### src/rtl/pipeline_hazard_ctrl.sv
// Hazard/stall/flush controller for a 5-stage MIPS-style pipeline.
// Define HAZARD_FORWARDING_EN for load-use-only stalls; otherwise all RAW hazards against EX/MEM stall.
module pipeline_hazard_ctrl #(
  parameter int CNT_W = 16
) (
  input  logic             clk,
  input  logic             rst_n,
  input  logic [4:0]       id_rs,
  input  logic [4:0]       id_rt,
  input  logic             id_uses_rt,
  input  logic             id_jump,
  input  logic             ex_memread,
  input  logic             ex_regwrite,
  input  logic [4:0]       ex_rd,
  input  logic             mem_regwrite,
  input  logic [4:0]       mem_rd,
  input  logic             ex_branch_taken,
  output logic             pc_write,
  output logic             if_id_write,
  output logic             if_id_flush,
  output logic             id_ex_bubble,
  output logic [CNT_W-1:0] stall_cnt,
  output logic [CNT_W-1:0] flush_cnt
);

  typedef enum logic [1:0] {RUN, STALL, FLUSH} state_t;

  localparam logic [CNT_W-1:0] CNT_ONE = {{(CNT_W-1){1'b0}}, 1'b1};
  localparam logic [CNT_W-1:0] CNT_MAX = {CNT_W{1'b1}};

  state_t     state, state_next;
  logic [1:0] rem, rem_next;
  logic       haz_ex, haz_mem;
  logic       stall_need, stall_two;

  // Register 0 is hardwired to zero, so a write to it never creates a dependency.
  assign haz_ex  = ex_regwrite && (ex_rd != 5'd0) &&
                   ((ex_rd == id_rs) || (id_uses_rt && (ex_rd == id_rt)));
  assign haz_mem = mem_regwrite && (mem_rd != 5'd0) &&
                   ((mem_rd == id_rs) || (id_uses_rt && (mem_rd == id_rt)));

`ifdef HAZARD_FORWARDING_EN
  logic unused_haz_mem;
  assign unused_haz_mem = haz_mem;
  assign stall_need     = ex_memread && haz_ex;
  assign stall_two      = 1'b0;
`else
  logic unused_memread;
  assign unused_memread = ex_memread;
  assign stall_need     = haz_ex || haz_mem;
  assign stall_two      = haz_ex;
`endif

  always_comb begin
    pc_write     = 1'b1;
    if_id_write  = 1'b1;
    if_id_flush  = 1'b0;
    id_ex_bubble = 1'b0;
    state_next   = RUN;
    rem_next     = 2'd0;
    if (!rst_n) begin
      state_next = RUN;
    end else if (ex_branch_taken) begin
      if_id_flush  = 1'b1;
      id_ex_bubble = 1'b1;
      state_next   = FLUSH;
    end else begin
      unique case (state)
        RUN: begin
          if (stall_need) begin
            pc_write     = 1'b0;
            if_id_write  = 1'b0;
            id_ex_bubble = 1'b1;
            if (stall_two) begin
              state_next = STALL;
              rem_next   = 2'd1;
            end
          end else if (id_jump) begin
            if_id_flush = 1'b1;
          end
        end
        STALL: begin
          pc_write     = 1'b0;
          if_id_write  = 1'b0;
          id_ex_bubble = 1'b1;
          if (rem > 2'd1) begin
            state_next = STALL;
            rem_next   = rem - 2'd1;
          end
        end
        FLUSH: begin
          // ID holds the NOP inserted by the flush; nothing to check this cycle.
          state_next = RUN;
        end
        default: state_next = RUN;
      endcase
    end
  end

  always_ff @(posedge clk or negedge rst_n) begin
    if (!rst_n) begin
      state     <= RUN;
      rem       <= 2'd0;
      stall_cnt <= '0;
      flush_cnt <= '0;
    end else begin
      state <= state_next;
      rem   <= rem_next;
      if (!pc_write && (stall_cnt != CNT_MAX)) stall_cnt <= stall_cnt + CNT_ONE;
      if (if_id_flush && (flush_cnt != CNT_MAX)) flush_cnt <= flush_cnt + CNT_ONE;
    end
  end

endmodule
### config.mk
export PLATFORM = ihp-sg13g2
export DESIGN_NAME = pipeline_hazard_ctrl
export DESIGN_NICKNAME = d
export VERILOG_FILES = /design/src/rtl/pipeline_hazard_ctrl.sv
export SDC_FILE = /design/constraint.sdc
export NUM_CORES = 1
export LEC_CHECK = 0
export ABC_AREA = 1
export BUFFER_PORTS_ARGS = -buffer_cell sg13g2_buf_1
export CAP_MARGIN = 25
export CORE_MARGIN = 24
export CORE_UTILIZATION = 50
export CTS_BUF_LIST = sg13g2_buf_4 sg13g2_buf_8
export CTS_CLUSTER_SIZE = 5
export DETAILED_ROUTE_END_ITERATION = 7
export PLACE_DENSITY = 0.76
export SYNTH_ARGS = -nofsm -noshare
export SYNTH_HDL_FRONTEND = slang
export SYNTH_SLANG_ARGS = --single-unit
### constraint.sdc
create_clock -name clk -period 2.2 [get_ports clk]
set_clock_uncertainty 0.1 [all_clocks]
set_input_delay 0 -clock clk [delete_from_list [all_inputs] [get_ports clk]]
set_output_delay 0 -clock clk [all_outputs]
set_load 0.005 [all_outputs]
### ihp-sg13g2_excerpts/config.mk
# Excerpt of ihp-sg13g2/config.mk
# A value set with ?= is a default, which the design's own settings replace.
export DONT_USE_CELLS += \
sg13g2_lgcp_1 \
sg13g2_sighold \
sg13g2_slgcp_1 \
sg13g2_dfrbp_2
export IO_PLACER_V ?= Metal2
export IO_PLACER_H ?= Metal3
export MIN_ROUTING_LAYER    ?= Metal2
export MAX_ROUTING_LAYER    ?= Metal5
### ihp-sg13g2_excerpts/tech.lef
# Excerpt of ihp-sg13g2/lef/sg13g2_tech.lef
LAYER Metal2
  TYPE ROUTING ;
  DIRECTION VERTICAL ;
  PITCH 0.48 ;
  WIDTH 0.20 ;
END Metal2
LAYER Metal3
  TYPE ROUTING ;
  DIRECTION HORIZONTAL ;
  PITCH 0.42 ;
  WIDTH 0.20 ;
END Metal3
LAYER Metal4
  TYPE ROUTING ;
  DIRECTION VERTICAL ;
  PITCH 0.48 ;
  WIDTH 0.20 ;
END Metal4
LAYER Metal5
  TYPE ROUTING ;
  DIRECTION HORIZONTAL ;
  PITCH 0.42 ;
  WIDTH 0.20 ;
END Metal5
# Excerpt of ihp-sg13g2/lef/sg13g2_stdcell.lef
SITE CoreSite
  CLASS CORE ;
  SIZE 0.48 BY 3.78 ;
END CoreSite
### ihp-sg13g2_excerpts/setRC.tcl
# Excerpt of ihp-sg13g2/setRC.tcl
# kohm/um and pF/um, for estimates until the routed wires are extracted.
set_layer_rc -layer Metal2 -resistance 2.53519E-03 -capacitance 1.69121E-04
set_layer_rc -layer Metal3 -resistance 1.54329E-03 -capacitance 1.82832E-04
set_layer_rc -layer Metal4 -resistance 6.31424E-04 -capacitance 1.66454E-04
set_layer_rc -layer Metal5 -resistance 6.84051E-04 -capacitance 8.57431E-05
set_wire_rc -signal -resistance 2.07259E-03 -capacitance 1.73072E-04
set_wire_rc -clock -resistance 2.48603E-03 -capacitance 1.44812E-04
### ihp-sg13g2_excerpts/cells.lib
/* Parts of the Liberty data used for synthesis and timing (excerpt, values as in the source). It
   holds, for a selection of cell families, the type with the most total area after synthesis of run
   1. Some cells of the worst setup path after layout of run 1 are included. Delay tables are given
   for some arcs of that path, cut to the rows and columns near its slews and loads. Everything else
   is left out. */
/* ihp-sg13g2/lib/sg13g2_stdcell_typ_1p20V_25C.lib */
library (sg13g2_stdcell_typ_1p20V_25C) {
  delay_model : table_lookup;
  capacitive_load_unit (1,pf);
  leakage_power_unit : "1pW";
  time_unit : "1ns";
  voltage_unit : "1V";
  input_threshold_pct_fall : 50;
  input_threshold_pct_rise : 50;
  nom_temperature : 25;
  nom_voltage : 1.2;
  output_threshold_pct_fall : 50;
  output_threshold_pct_rise : 50;
  slew_lower_threshold_pct_fall : 20;
  slew_lower_threshold_pct_rise : 20;
  slew_upper_threshold_pct_fall : 80;
  slew_upper_threshold_pct_rise : 80;
  operating_conditions (sg13g2_stdcell_typ_1p20V_25C) {
    process : 1;
    temperature : 25;
    voltage : 1.2;
  }
  lu_table_template (TIMING_DELAY_7x7ds1) {
    variable_1 : input_net_transition;
    variable_2 : total_output_net_capacitance;
  }
  cell (sg13g2_buf_1) {
    area : 7.2576;
    pin (X) {
      direction : "output";
      function : "A";
      timing () {
        related_pin : "A";
        timing_sense : positive_unate;
        timing_type : combinational;
        cell_fall (TIMING_DELAY_7x7ds1) {
          index_1 ("0.0186, 0.0966, 0.174, 0.3294");
          index_2 ("0.001, 0.0234, 0.039");
          values ( \
            "0.0526983, 0.107891, 0.142774", \
            "0.0854813, 0.142136, 0.177085", \
            "0.105421, 0.163464, 0.198522", \
            "0.132725, 0.194589, 0.229552" \
          );
        }
      }
    }
    pin (A) {
      direction : "input";
      capacitance : 0.00226339;
    }
  }
  cell (sg13g2_dfrbpq_1) {
    area : 48.9888;
    cell_leakage_power : 510.516;
    pin (Q) {
      direction : "output";
      function : "IQ";
      timing () {
        related_pin : "CLK";
        timing_sense : non_unate;
        timing_type : rising_edge;
        cell_rise (TIMING_DELAY_7x7ds1) {
          index_1 ("0.0186, 0.0966");
          index_2 ("0.0234, 0.039");
          values ( \
            "0.221556, 0.264872", \
            "0.259702, 0.303134" \
          );
        }
      }
    }
    pin (CLK) {
      direction : "input";
      capacitance : 0.00276968;
    }
    pin (D) {
      direction : "input";
      capacitance : 0.00141962;
    }
    pin (RESET_B) {
      direction : "input";
      capacitance : 0.00508666;
    }
    ff (IQ,IQN) {
      clear : "RESET_B'";
      clocked_on : "CLK";
      next_state : "D";
    }
  }
  cell (sg13g2_inv_1) {
    area : 5.4432;
    cell_leakage_power : 63.0032;
    pin (Y) {
      direction : "output";
      function : "!(A)";
    }
    pin (A) {
      direction : "input";
      capacitance : 0.00286745;
    }
  }
  cell (sg13g2_nand2_1) {
    area : 7.2576;
    cell_leakage_power : 81.2456;
    pin (Y) {
      direction : "output";
      function : "!(A*B)";
    }
    pin (A) {
      direction : "input";
      capacitance : 0.00288593;
    }
    pin (B) {
      direction : "input";
      capacitance : 0.00297812;
    }
  }
  cell (sg13g2_nand2_2) {
    area : 10.8864;
    pin (Y) {
      direction : "output";
      function : "!(A*B)";
      timing () {
        related_pin : "B";
        timing_sense : negative_unate;
        timing_type : combinational;
        cell_fall (TIMING_DELAY_7x7ds1) {
          index_1 ("0.0186, 0.0966");
          index_2 ("0.001, 0.0468");
          values ( \
            "0.0335398, 0.133185", \
            "0.0573555, 0.170153" \
          );
        }
      }
    }
    pin (A) {
      direction : "input";
      capacitance : 0.00559162;
    }
    pin (B) {
      direction : "input";
      capacitance : 0.00571313;
    }
  }
  cell (sg13g2_nand3_1) {
    area : 9.072;
    pin (Y) {
      direction : "output";
      function : "!(A*B*C)";
      timing () {
        related_pin : "A";
        timing_sense : negative_unate;
        timing_type : combinational;
        cell_fall (TIMING_DELAY_7x7ds1) {
          index_1 ("0.0966, 0.174");
          index_2 ("0.001, 0.0234");
          values ( \
            "0.0694206, 0.217081", \
            "0.0856332, 0.252329" \
          );
        }
      }
    }
    pin (A) {
      direction : "input";
      capacitance : 0.00287977;
    }
    pin (B) {
      direction : "input";
      capacitance : 0.00300949;
    }
    pin (C) {
      direction : "input";
      capacitance : 0.00297917;
    }
  }
  cell (sg13g2_nand4_1) {
    area : 10.8864;
    pin (Y) {
      direction : "output";
      function : "!(A*B*C*D)";
      timing () {
        related_pin : "A";
        timing_sense : negative_unate;
        timing_type : combinational;
        cell_fall (TIMING_DELAY_7x7ds1) {
          index_1 ("0.0186, 0.0966, 0.174");
          index_2 ("0.001, 0.0234, 0.039");
          values ( \
            "0.0571422, 0.23621, 0.358715", \
            "0.0832838, 0.269501, 0.392465", \
            "0.101703, 0.302745, 0.426483" \
          );
        }
      }
    }
    pin (A) {
      direction : "input";
      capacitance : 0.00287103;
    }
    pin (B) {
      direction : "input";
      capacitance : 0.00301034;
    }
    pin (C) {
      direction : "input";
      capacitance : 0.00302907;
    }
    pin (D) {
      direction : "input";
      capacitance : 0.00299934;
    }
  }
  cell (sg13g2_nor2b_1) {
    area : 9.072;
    cell_leakage_power : 130.258;
    pin (Y) {
      direction : "output";
      function : "!(A+!B_N)";
    }
    pin (A) {
      direction : "input";
      capacitance : 0.00292348;
    }
    pin (B_N) {
      direction : "input";
      capacitance : 0.00226593;
    }
  }
  cell (sg13g2_nor3_2) {
    area : 16.3296;
    pin (Y) {
      direction : "output";
      function : "!(A+B+C)";
      timing () {
        related_pin : "C";
        timing_sense : negative_unate;
        timing_type : combinational;
        cell_rise (TIMING_DELAY_7x7ds1) {
          index_1 ("0.0186, 0.0966, 0.174, 0.3294, 0.6408");
          index_2 ("0.001, 0.0468, 0.078");
          values ( \
            "0.0462979, 0.253526, 0.390759", \
            "0.0695274, 0.282839, 0.420789", \
            "0.0837911, 0.313448, 0.451341", \
            "0.103388, 0.372808, 0.514885", \
            "0.131708, 0.469908, 0.631673" \
          );
        }
      }
    }
    pin (A) {
      direction : "input";
      capacitance : 0.00575969;
    }
    pin (B) {
      direction : "input";
      capacitance : 0.0057518;
    }
    pin (C) {
      direction : "input";
      capacitance : 0.00557185;
    }
  }
  cell (sg13g2_xnor2_1) {
    area : 14.5152;
    cell_leakage_power : 194.767;
    pin (Y) {
      direction : "output";
      function : "!(A^B)";
    }
    pin (A) {
      direction : "input";
      capacitance : 0.00562179;
    }
    pin (B) {
      direction : "input";
      capacitance : 0.00508831;
    }
  }
}
# ---- Use of the excerpt's cells after synthesis of run 1
# cell_type count total_area_um2
set synth_cell_usage {}
lappend synth_cell_usage {dfrbpq_1 36 1763.6}
lappend synth_cell_usage {nand2_1 58 420.9}
lappend synth_cell_usage {nand3_1 39 353.8}
lappend synth_cell_usage {nand2_2 24 261.3}
lappend synth_cell_usage {xnor2_1 16 232.2}
lappend synth_cell_usage {inv_1 31 168.7}
lappend synth_cell_usage {nor2b_1 12 108.9}
lappend synth_cell_usage {nor3_2 6 98.0}
lappend synth_cell_usage {nand4_1 4 43.5}
lappend synth_cell_usage {buf_1 3 21.8}
lappend synth_cell_usage {{other types (12)} 67 713.1}
lappend synth_cell_usage {{all cells} 296 4185.8}

# ---- Slew, load and delay along the final worst setup path of run 1
# Loads are pin plus wire capacitance. Wire resistance can move a delay away from a plain table lookup.
dict set report layout_launch {
  kind {reg2reg}
  launch_clk_at_ns 0.2232
}
# cell_type pins edge_in_out wire_delay_in_ns input_slew_ns load_cap_pF cell_delay_ns
set layout_path_arcs {}
lappend layout_path_arcs {dfrbpq_1 {CLK -> Q} {rise -> rise} 0.0000 0.0416 0.0244 0.2354}
lappend layout_path_arcs {nand2_2 {A -> Y} {rise -> fall} 0.0002 0.1048 0.0184 0.0970}
lappend layout_path_arcs {nor3_2 {C -> Y} {fall -> rise} 0.0000 0.0769 0.0152 0.1291}
lappend layout_path_arcs {nand4_1 {A -> Y} {rise -> fall} 0.0003 0.1315 0.0179 0.2370}
lappend layout_path_arcs {nor3_2 {C -> Y} {fall -> rise} 0.0002 0.2309 0.0084 0.1305}
lappend layout_path_arcs {nand3_1 {A -> Y} {rise -> fall} 0.0001 0.1156 0.0183 0.1908}
lappend layout_path_arcs {nor3_2 {C -> Y} {fall -> rise} 0.0002 0.1781 0.0123 0.1410}
lappend layout_path_arcs {nand3_1 {A -> Y} {rise -> fall} 0.0001 0.1284 0.0094 0.1347}
lappend layout_path_arcs {buf_1 {A -> X} {fall -> fall} 0.0001 0.1122 0.0241 0.1478}
lappend layout_path_arcs {buf_1 {A -> X} {fall -> fall} 0.0005 0.0816 0.0349 0.1610}
lappend layout_path_arcs {nand3_1 {A -> Y} {fall -> rise} 0.0003 0.1137 0.0083 0.0804}
lappend layout_path_arcs {nand2_2 {B -> Y} {rise -> fall} 0.0001 0.0663 0.0042 0.0557}
dict set report layout_capture {
  arrival_time_ns 1.9656
  t_required_ns 2.2114
  slack_ns 0.2458
}

==> flow_summary.json, run 1 <==
{
  "status": "finished clean",
  "finalHoldViolCount": 0,
  "leakage_nw": 204,
  "cp_max_fo": 8,
  "place.gp.congestion": 0.502,
  "die-area_um2": 19500,
  "maxSlewHeadroom_pct": 90.5,
  "required_ns": 2.21,
  "arrival_ns": 1.97,
  "drtPass1Iterations": 4,
  "cp-start-kind": "flop",
  "grt_max_degree": 9,
  "syn2layout_area_growth_pct": 16.9,
  "ctsLongestPathBuffers": 2,
  "track_usage_pct": 6.26,
  "fin_tns_setup_ns": 0,
  "drtIter0Drc": 131,
  "die_height_um": 139,
  "wl_um": 8380,
  "synth.area.mux_share_pct": 0,
  "initial_core_util_pct": 52.8,
  "cts_buffers": 9,
  "n_fill_cell": 469,
  "synth_simple_gate_area_share_pct": 36.4,
  "finalCritPeriodShare_pct": 88.8,
  "vdd_drop_max_mv": 2.49,
  "ys_ff_latch": 36,
  "tap_cells": 0,
  "whs_ns": 0.0731,
  "fanout_violations": 0,
  "setup_viol": 0,
  "tritoncts": "done",
  "grt_pass1_wl_um": 13600,
  "nets": 413,
  "first_global_vias": 2141,
  "p_per_area_nw_per_um2": 313,
  "fmax_mhz": 512,
  "portBuffers": 62,
  "synth_comb_area_leader": "simple AND/OR/NAND/NOR gates",
  "io_pins": 64,
  "viasPerCell": 5.36,
  "final_period_minus_worst_setup_slack_ns": 1.95,
  "grt-ovfl-total": 0,
  "clk_pin_slew_ns": 0.04,
  "drv_cap": 0,
  "ant_nets": 0,
  "place_hpwl_um": 6870,
  "min-delay-path-class": "in2reg",
  "wl_per_cell_um": 21.7,
  "synth_compound_area_share_pct": 3.90,
  "final_util_pct": 61.7,
  "num_rows": 23,
  "routed-via-count": 2073,
  "dpl.cell_count": 370,
  "syn_avg_cell_area_um2": 14.1,
  "grt_antenna_before_repair": 0,
  "synth_area_um2": 4190,
  "clock_sinks": 36,
  "finalPower_mw": 1.53,
  "fp.coreArea_um2": 7930,
  "final_cell_count_no_fill": 387,
  "slew_violations": 0,
  "drc": 0,
  "syn-num-nets": 324,
  "crit_type": "reg2reg",
  "h-tree-depth": 3,
  "diodes": 0,
  "yosysUniqueCellTypes": 22,
  "cts_root_buf": "buf_4",
  "drive_gt1_share_pct": 10.3,
  "regToRegSetupSlack_ns": 0.25,
  "rsz0062_at_grt": "false",
  "worst_pin_slew_ns": 0.239,
  "cp-end-kind": "flop",
  "multiInputGateArea_um2": 2150,
  "synthXorXnorAreaFrac_pct": 11.1,
  "synth_cells": 296,
  "clk_latency_ns": 0.22,
  "die_w_um": 139,
  "ys_seq_area_share_pct": 42.1,
  "seq_area_um2": 1760,
  "ys_warn_count": 1
}
[path summary, 6_finish.rpt]
| kind | cells after the start | startpoint | to |
|---|---|---|---|
| setup / recovery | 11 | stall_cnt[0] | stall_cnt[9] |
| setup reg to reg | 11 | stall_cnt[0] | stall_cnt[9] |
| hold reg to reg | 1 | rem[0] | rem[0] |
| hold / removal | 4 | rst_n | state[1] |
| min in group asynchronous | 2 | rst_n | stall_cnt[14] |
| max in group asynchronous | 3 | rst_n | stall_cnt[1] |
[per-layer routing]
metal	wire length, um	global-route usage [%]	vias up
Metal3	3180	8.34	42
Metal4	209	0.0237	2
Metal2	4970	17.8	872
Metal5	26	0	-
Metal1	-	-	1157
[cells by family (layout without fill, tap and decap cells)]
logic type | after synthesis | after routing
AO/OA/AOI/OAI | 18 | 18
flip-flops | 36 | 36
XOR/XNOR | 32 | 32
buffers and inverters | 39 | 130
AND/OR/NAND/NOR | 171 | 171
[synth_stat cells (all sizes together)]
cell,n,area share (%)
and2,1,0.22
nor4,2,0.52
nand2,82,16
nor2b,12,2.6
nand2b,4,0.87
a21oi,8,1.7
xor2,16,5.5
inv,31,4.0
nand3b,1,0.30
nor3,13,3.9
buf,8,2.4
nand3,39,8.5
nand4,4,1.0
o21ai,10,2.2
dfrbpq,36,42
xnor2,16,5.5
nor2,13,2.3
[flip-flops by register name, summed over array words and instances (netlist names)]
name,count
state,2
stall_cnt,16
rem,2
flush_cnt,16
[cells in the final DEF (no fill, tap or decap)]
master	n
nand2b_1	4
nor3_1	7
buf_8	1
xnor2_1	16
inv_1	35
o21ai_1	10
buf_1	83
nor2b_1	12
nand3_1	39
nor3_2	6
and2_1	1
nand2_1	58
nor4_1	2
dlygate4sd3_1	2
buf_4	9
xor2_1	16
nor2_1	13
nand3b_1	1
nand2_2	24
dfrbpq_1	36
a21oi_1	8
nand4_1	4
[critical path: stages (launching register included)]
cell and delay (ns):
dfrbpq_1 0.24, nand2_2 0.10, nor3_2 0.13, nand4_1 0.24, nor3_2 0.13, nand3_1 0.19, nor3_2 0.14, nand3_1 0.13
buf_1 0.15, buf_1 0.16, nand3_1 0.08, nand2_2 0.06
[metrics by stage]
| stage | setup slack, ns | instance area, um2 |
|---|---|---|
| floorplan | 0.447 | 4190 |
| global placement | 0.330 | 4700 |
| detailed placement | 0.268 | 4700 |
| CTS | 0.251 | 4880 |
| global route | 0.0550 | 4900 |
| finish | 0.246 | 4900 |
[cell type report]
class / count / share of cell area, %
inverters: 31 / 3.45
flip-flops and latches: 36 / 36.0
clock inverters: 4 / 0.445
clock buffers: 9 / 2.67
multi-input cells: 221 / 44.0
repair buffers: 86 / 13.5
[where the power goes]
| part | total [mW] | switching, mW | internal, mW |
|---|---|---|---|
| combinational | 0.218 | 0.117 | 0.101 |
| clock | 0.307 | 0.152 | 0.155 |
| sequential | 1.01 | 0.0444 | 0.962 |
[what timing repair did]
action,4_1_cts,5_1_grt
setup buffers,0,2
hold buffers,2,0
hold endpoints to repair,4,0
setup endpoints to repair,0,5
resized for setup,0,0
Power figures use the tool's default switching activity.
==> run 2, diff against run 1 <==
- CELL_PAD_IN_SITES_DETAIL_PLACEMENT: default -> 1
- CELL_PAD_IN_SITES_GLOBAL_PLACEMENT: default -> 2
- CORE_UTILIZATION: 50 -> 34
- PLACE_DENSITY: 0.76 -> default
- PLACE_DENSITY_LB_ADDON: default -> 0.1
==> flow_summary.json, run 2 (synthesis results as in run 1) <==
{
  "status": "finished clean",
  "diodes": 0,
  "io_pins": 64,
  "finalCritPeriodShare_pct": 85.4,
  "fin_tns_setup_ns": 0,
  "crit_type": "reg2reg",
  "wl_um": 9150,
  "initial_core_util_pct": 35.7,
  "syn2layout_area_growth_pct": 17.6,
  "leakage_nw": 410,
  "worst_pin_slew_ns": 0.250,
  "h-tree-depth": 3,
  "maxSlewHeadroom_pct": 90.0,
  "finalHoldViolCount": 0,
  "place.gp.congestion": 0.488,
  "clock_sinks": 36,
  "wl_per_cell_um": 23.5,
  "fin_area_um2": 4920,
  "seqPwrFrac_pct": 65.4,
  "nets": 415,
  "layout_setup_ws_ns": 0.321,
  "wl_metal3_um": 3650,
  "cts_post_setup_buffers_inserted": 0,
  "drive_gt1_share_pct": 10.8,
  "vdd_drop_max_mv": 3.22,
  "clk_pin_slew_ns": 0.04,
  "place_hpwl_um": 7540,
  "cp_max_fo": 5,
  "rsz0062_at_grt": "false",
  "drtPass1Iterations": 4,
  "pwr-share-comb_pct": 14.3,
  "hold_buffers": 3,
  "crit_path_start": "flush_cnt[0]",
  "layout_commonest_cell": "buf_1",
  "grt_antenna_before_repair": 0,
  "num_rows": 28,
  "ant_nets": 0,
  "layout.cells.most_common_list": "82 x buf_1, 58 x nand2_1, 39 x nand3_1, 36 x dfrbpq_1, 35 x inv_1",
  "hp-start": "id_rs[0]",
  "grt-ovfl-total": 0,
  "clk_latency_ns": 0.22,
  "fp.coreArea_um2": 11700,
  "wl_metal2_um": 5440,
  "r2r_start": "flush_cnt[0]",
  "die_height_um": 159,
  "tritoncts": "done",
  "first_global_vias": 2363,
  "cts_buffers": 9,
  "clkPwrFrac_pct": 20.3,
  "swShare_pct": 20.8,
  "die_w_um": 159,
  "tap_cells": 0,
  "arrival_ns": 1.88,
  "p_sw_mw": 0.321,
  "reg_top3": "flush_cnt: 16 flops, stall_cnt: 16 flops",
  "final_period_minus_worst_setup_slack_ns": 1.88,
  "dpl.cell_count": 373,
  "viasPerCell": 5.35,
  "cts_resized": 0,
  "ctsLongestPathBuffers": 2,
  "cp-end-kind": "flop",
  "fmax_mhz": 532,
  "post-place-ws_ns": 0.284,
  "drtIter0Drc": 58,
  "grt_pass1_wl_um": 15300,
  "slew_violations": 0,
  "final_cell_count_no_fill": 389,
  "grt_max_degree": 9,
  "route.metal4.wl_um": 55,
  "p_per_area_nw_per_um2": 313,
  "cp-start-kind": "flop",
  "cts_root_buf": "buf_4",
  "final_util_pct": 41.9,
  "drv_cap": 0,
  "setup_viol": 0,
  "drc": 0,
  "die-area_um2": 25300,
  "dpl_cell_area_um2": 4720,
  "portBuffers": 62,
  "required_ns": 2.20,
  "fanout_violations": 0,
  "min-delay-path-class": "in2reg",
  "intPower_mw": 1.22,
  "track_usage_pct": 5.26,
  "routed-via-count": 2082
}
==> run 2: cell count changes in the layout (fill, tap and decap cells not counted) <==
cell / previous run / this run
buf_2: 0 / 2
buf_1: 83 / 82
dlygate4sd3_1: 2 / 3
==> run 2: area by class of cell <==
class / instances / area [um2]
clock inverter: 4 / 21.8
sequential: 36 / 1760
multi-input combinational: 221 / 2150
fill: 869 / 6810
clock buffer: 9 / 131
inverter: 31 / 169
timing repair buffer: 88 / 686
==> run 2: through the flow <==
step                power, mW  hold slack, ns
finish                   1.54          0.0926
global route             1.62           0.123
CTS                      1.56          0.0903
detailed placement       1.24           0.127
global placement         1.24           0.124
floorplan                1.14         -0.0133
==> run 2: worst max-delay path, cell delays in order, from the launching register on <==
cell	delay, ns
dfrbpq_1	0.24
nand2_2	0.10
nor3_2	0.16
nand4_1	0.20
nor3_2	0.12
nand3_1	0.17
nor3_2	0.16
nand3_1	0.19
nand2_2	0.10
buf_1	0.12
nand2_1	0.06
nand2_1	0.03
==> run 2: final timing paths <==
| check | endpoint | slack (ns) | cells after the start |
|---|---|---|---|
| worst max-delay path | flush_cnt[0] | 0.32 | 11 |
| worst min-delay path | rem[0] | 0.09 | 6 |
| worst max register to register | flush_cnt[0] | 0.32 | 11 |
| worst min register to register | rem[0] | 0.17 | 1 |
| max in group asynchronous | stall_cnt[12] | 0.95 | 5 |
| min in group asynchronous | flush_cnt[3] | 0.29 | 2 |
==> run 2: routing by layer <==
layer	track usage (%)	vias up	part of all wire (%)
Metal5	0	-	0.12
Metal4	0	7	0.60
Metal3	7.69	19	40
Metal2	14.1	891	59
Metal1	-	1165	-
==> run 2: power by group through the flow <==
stage / Combinational, mW / Sequential [mW] / Clock, mW
finish: 0.220 / 1.01 / 0.313
global route: 0.257 / 1.01 / 0.354
CTS: 0.227 / 1.01 / 0.328
detailed placement: 0.222 / 1.02 / 0
global placement: 0.220 / 1.02 / 0
floorplan: 0.131 / 1.01 / 0
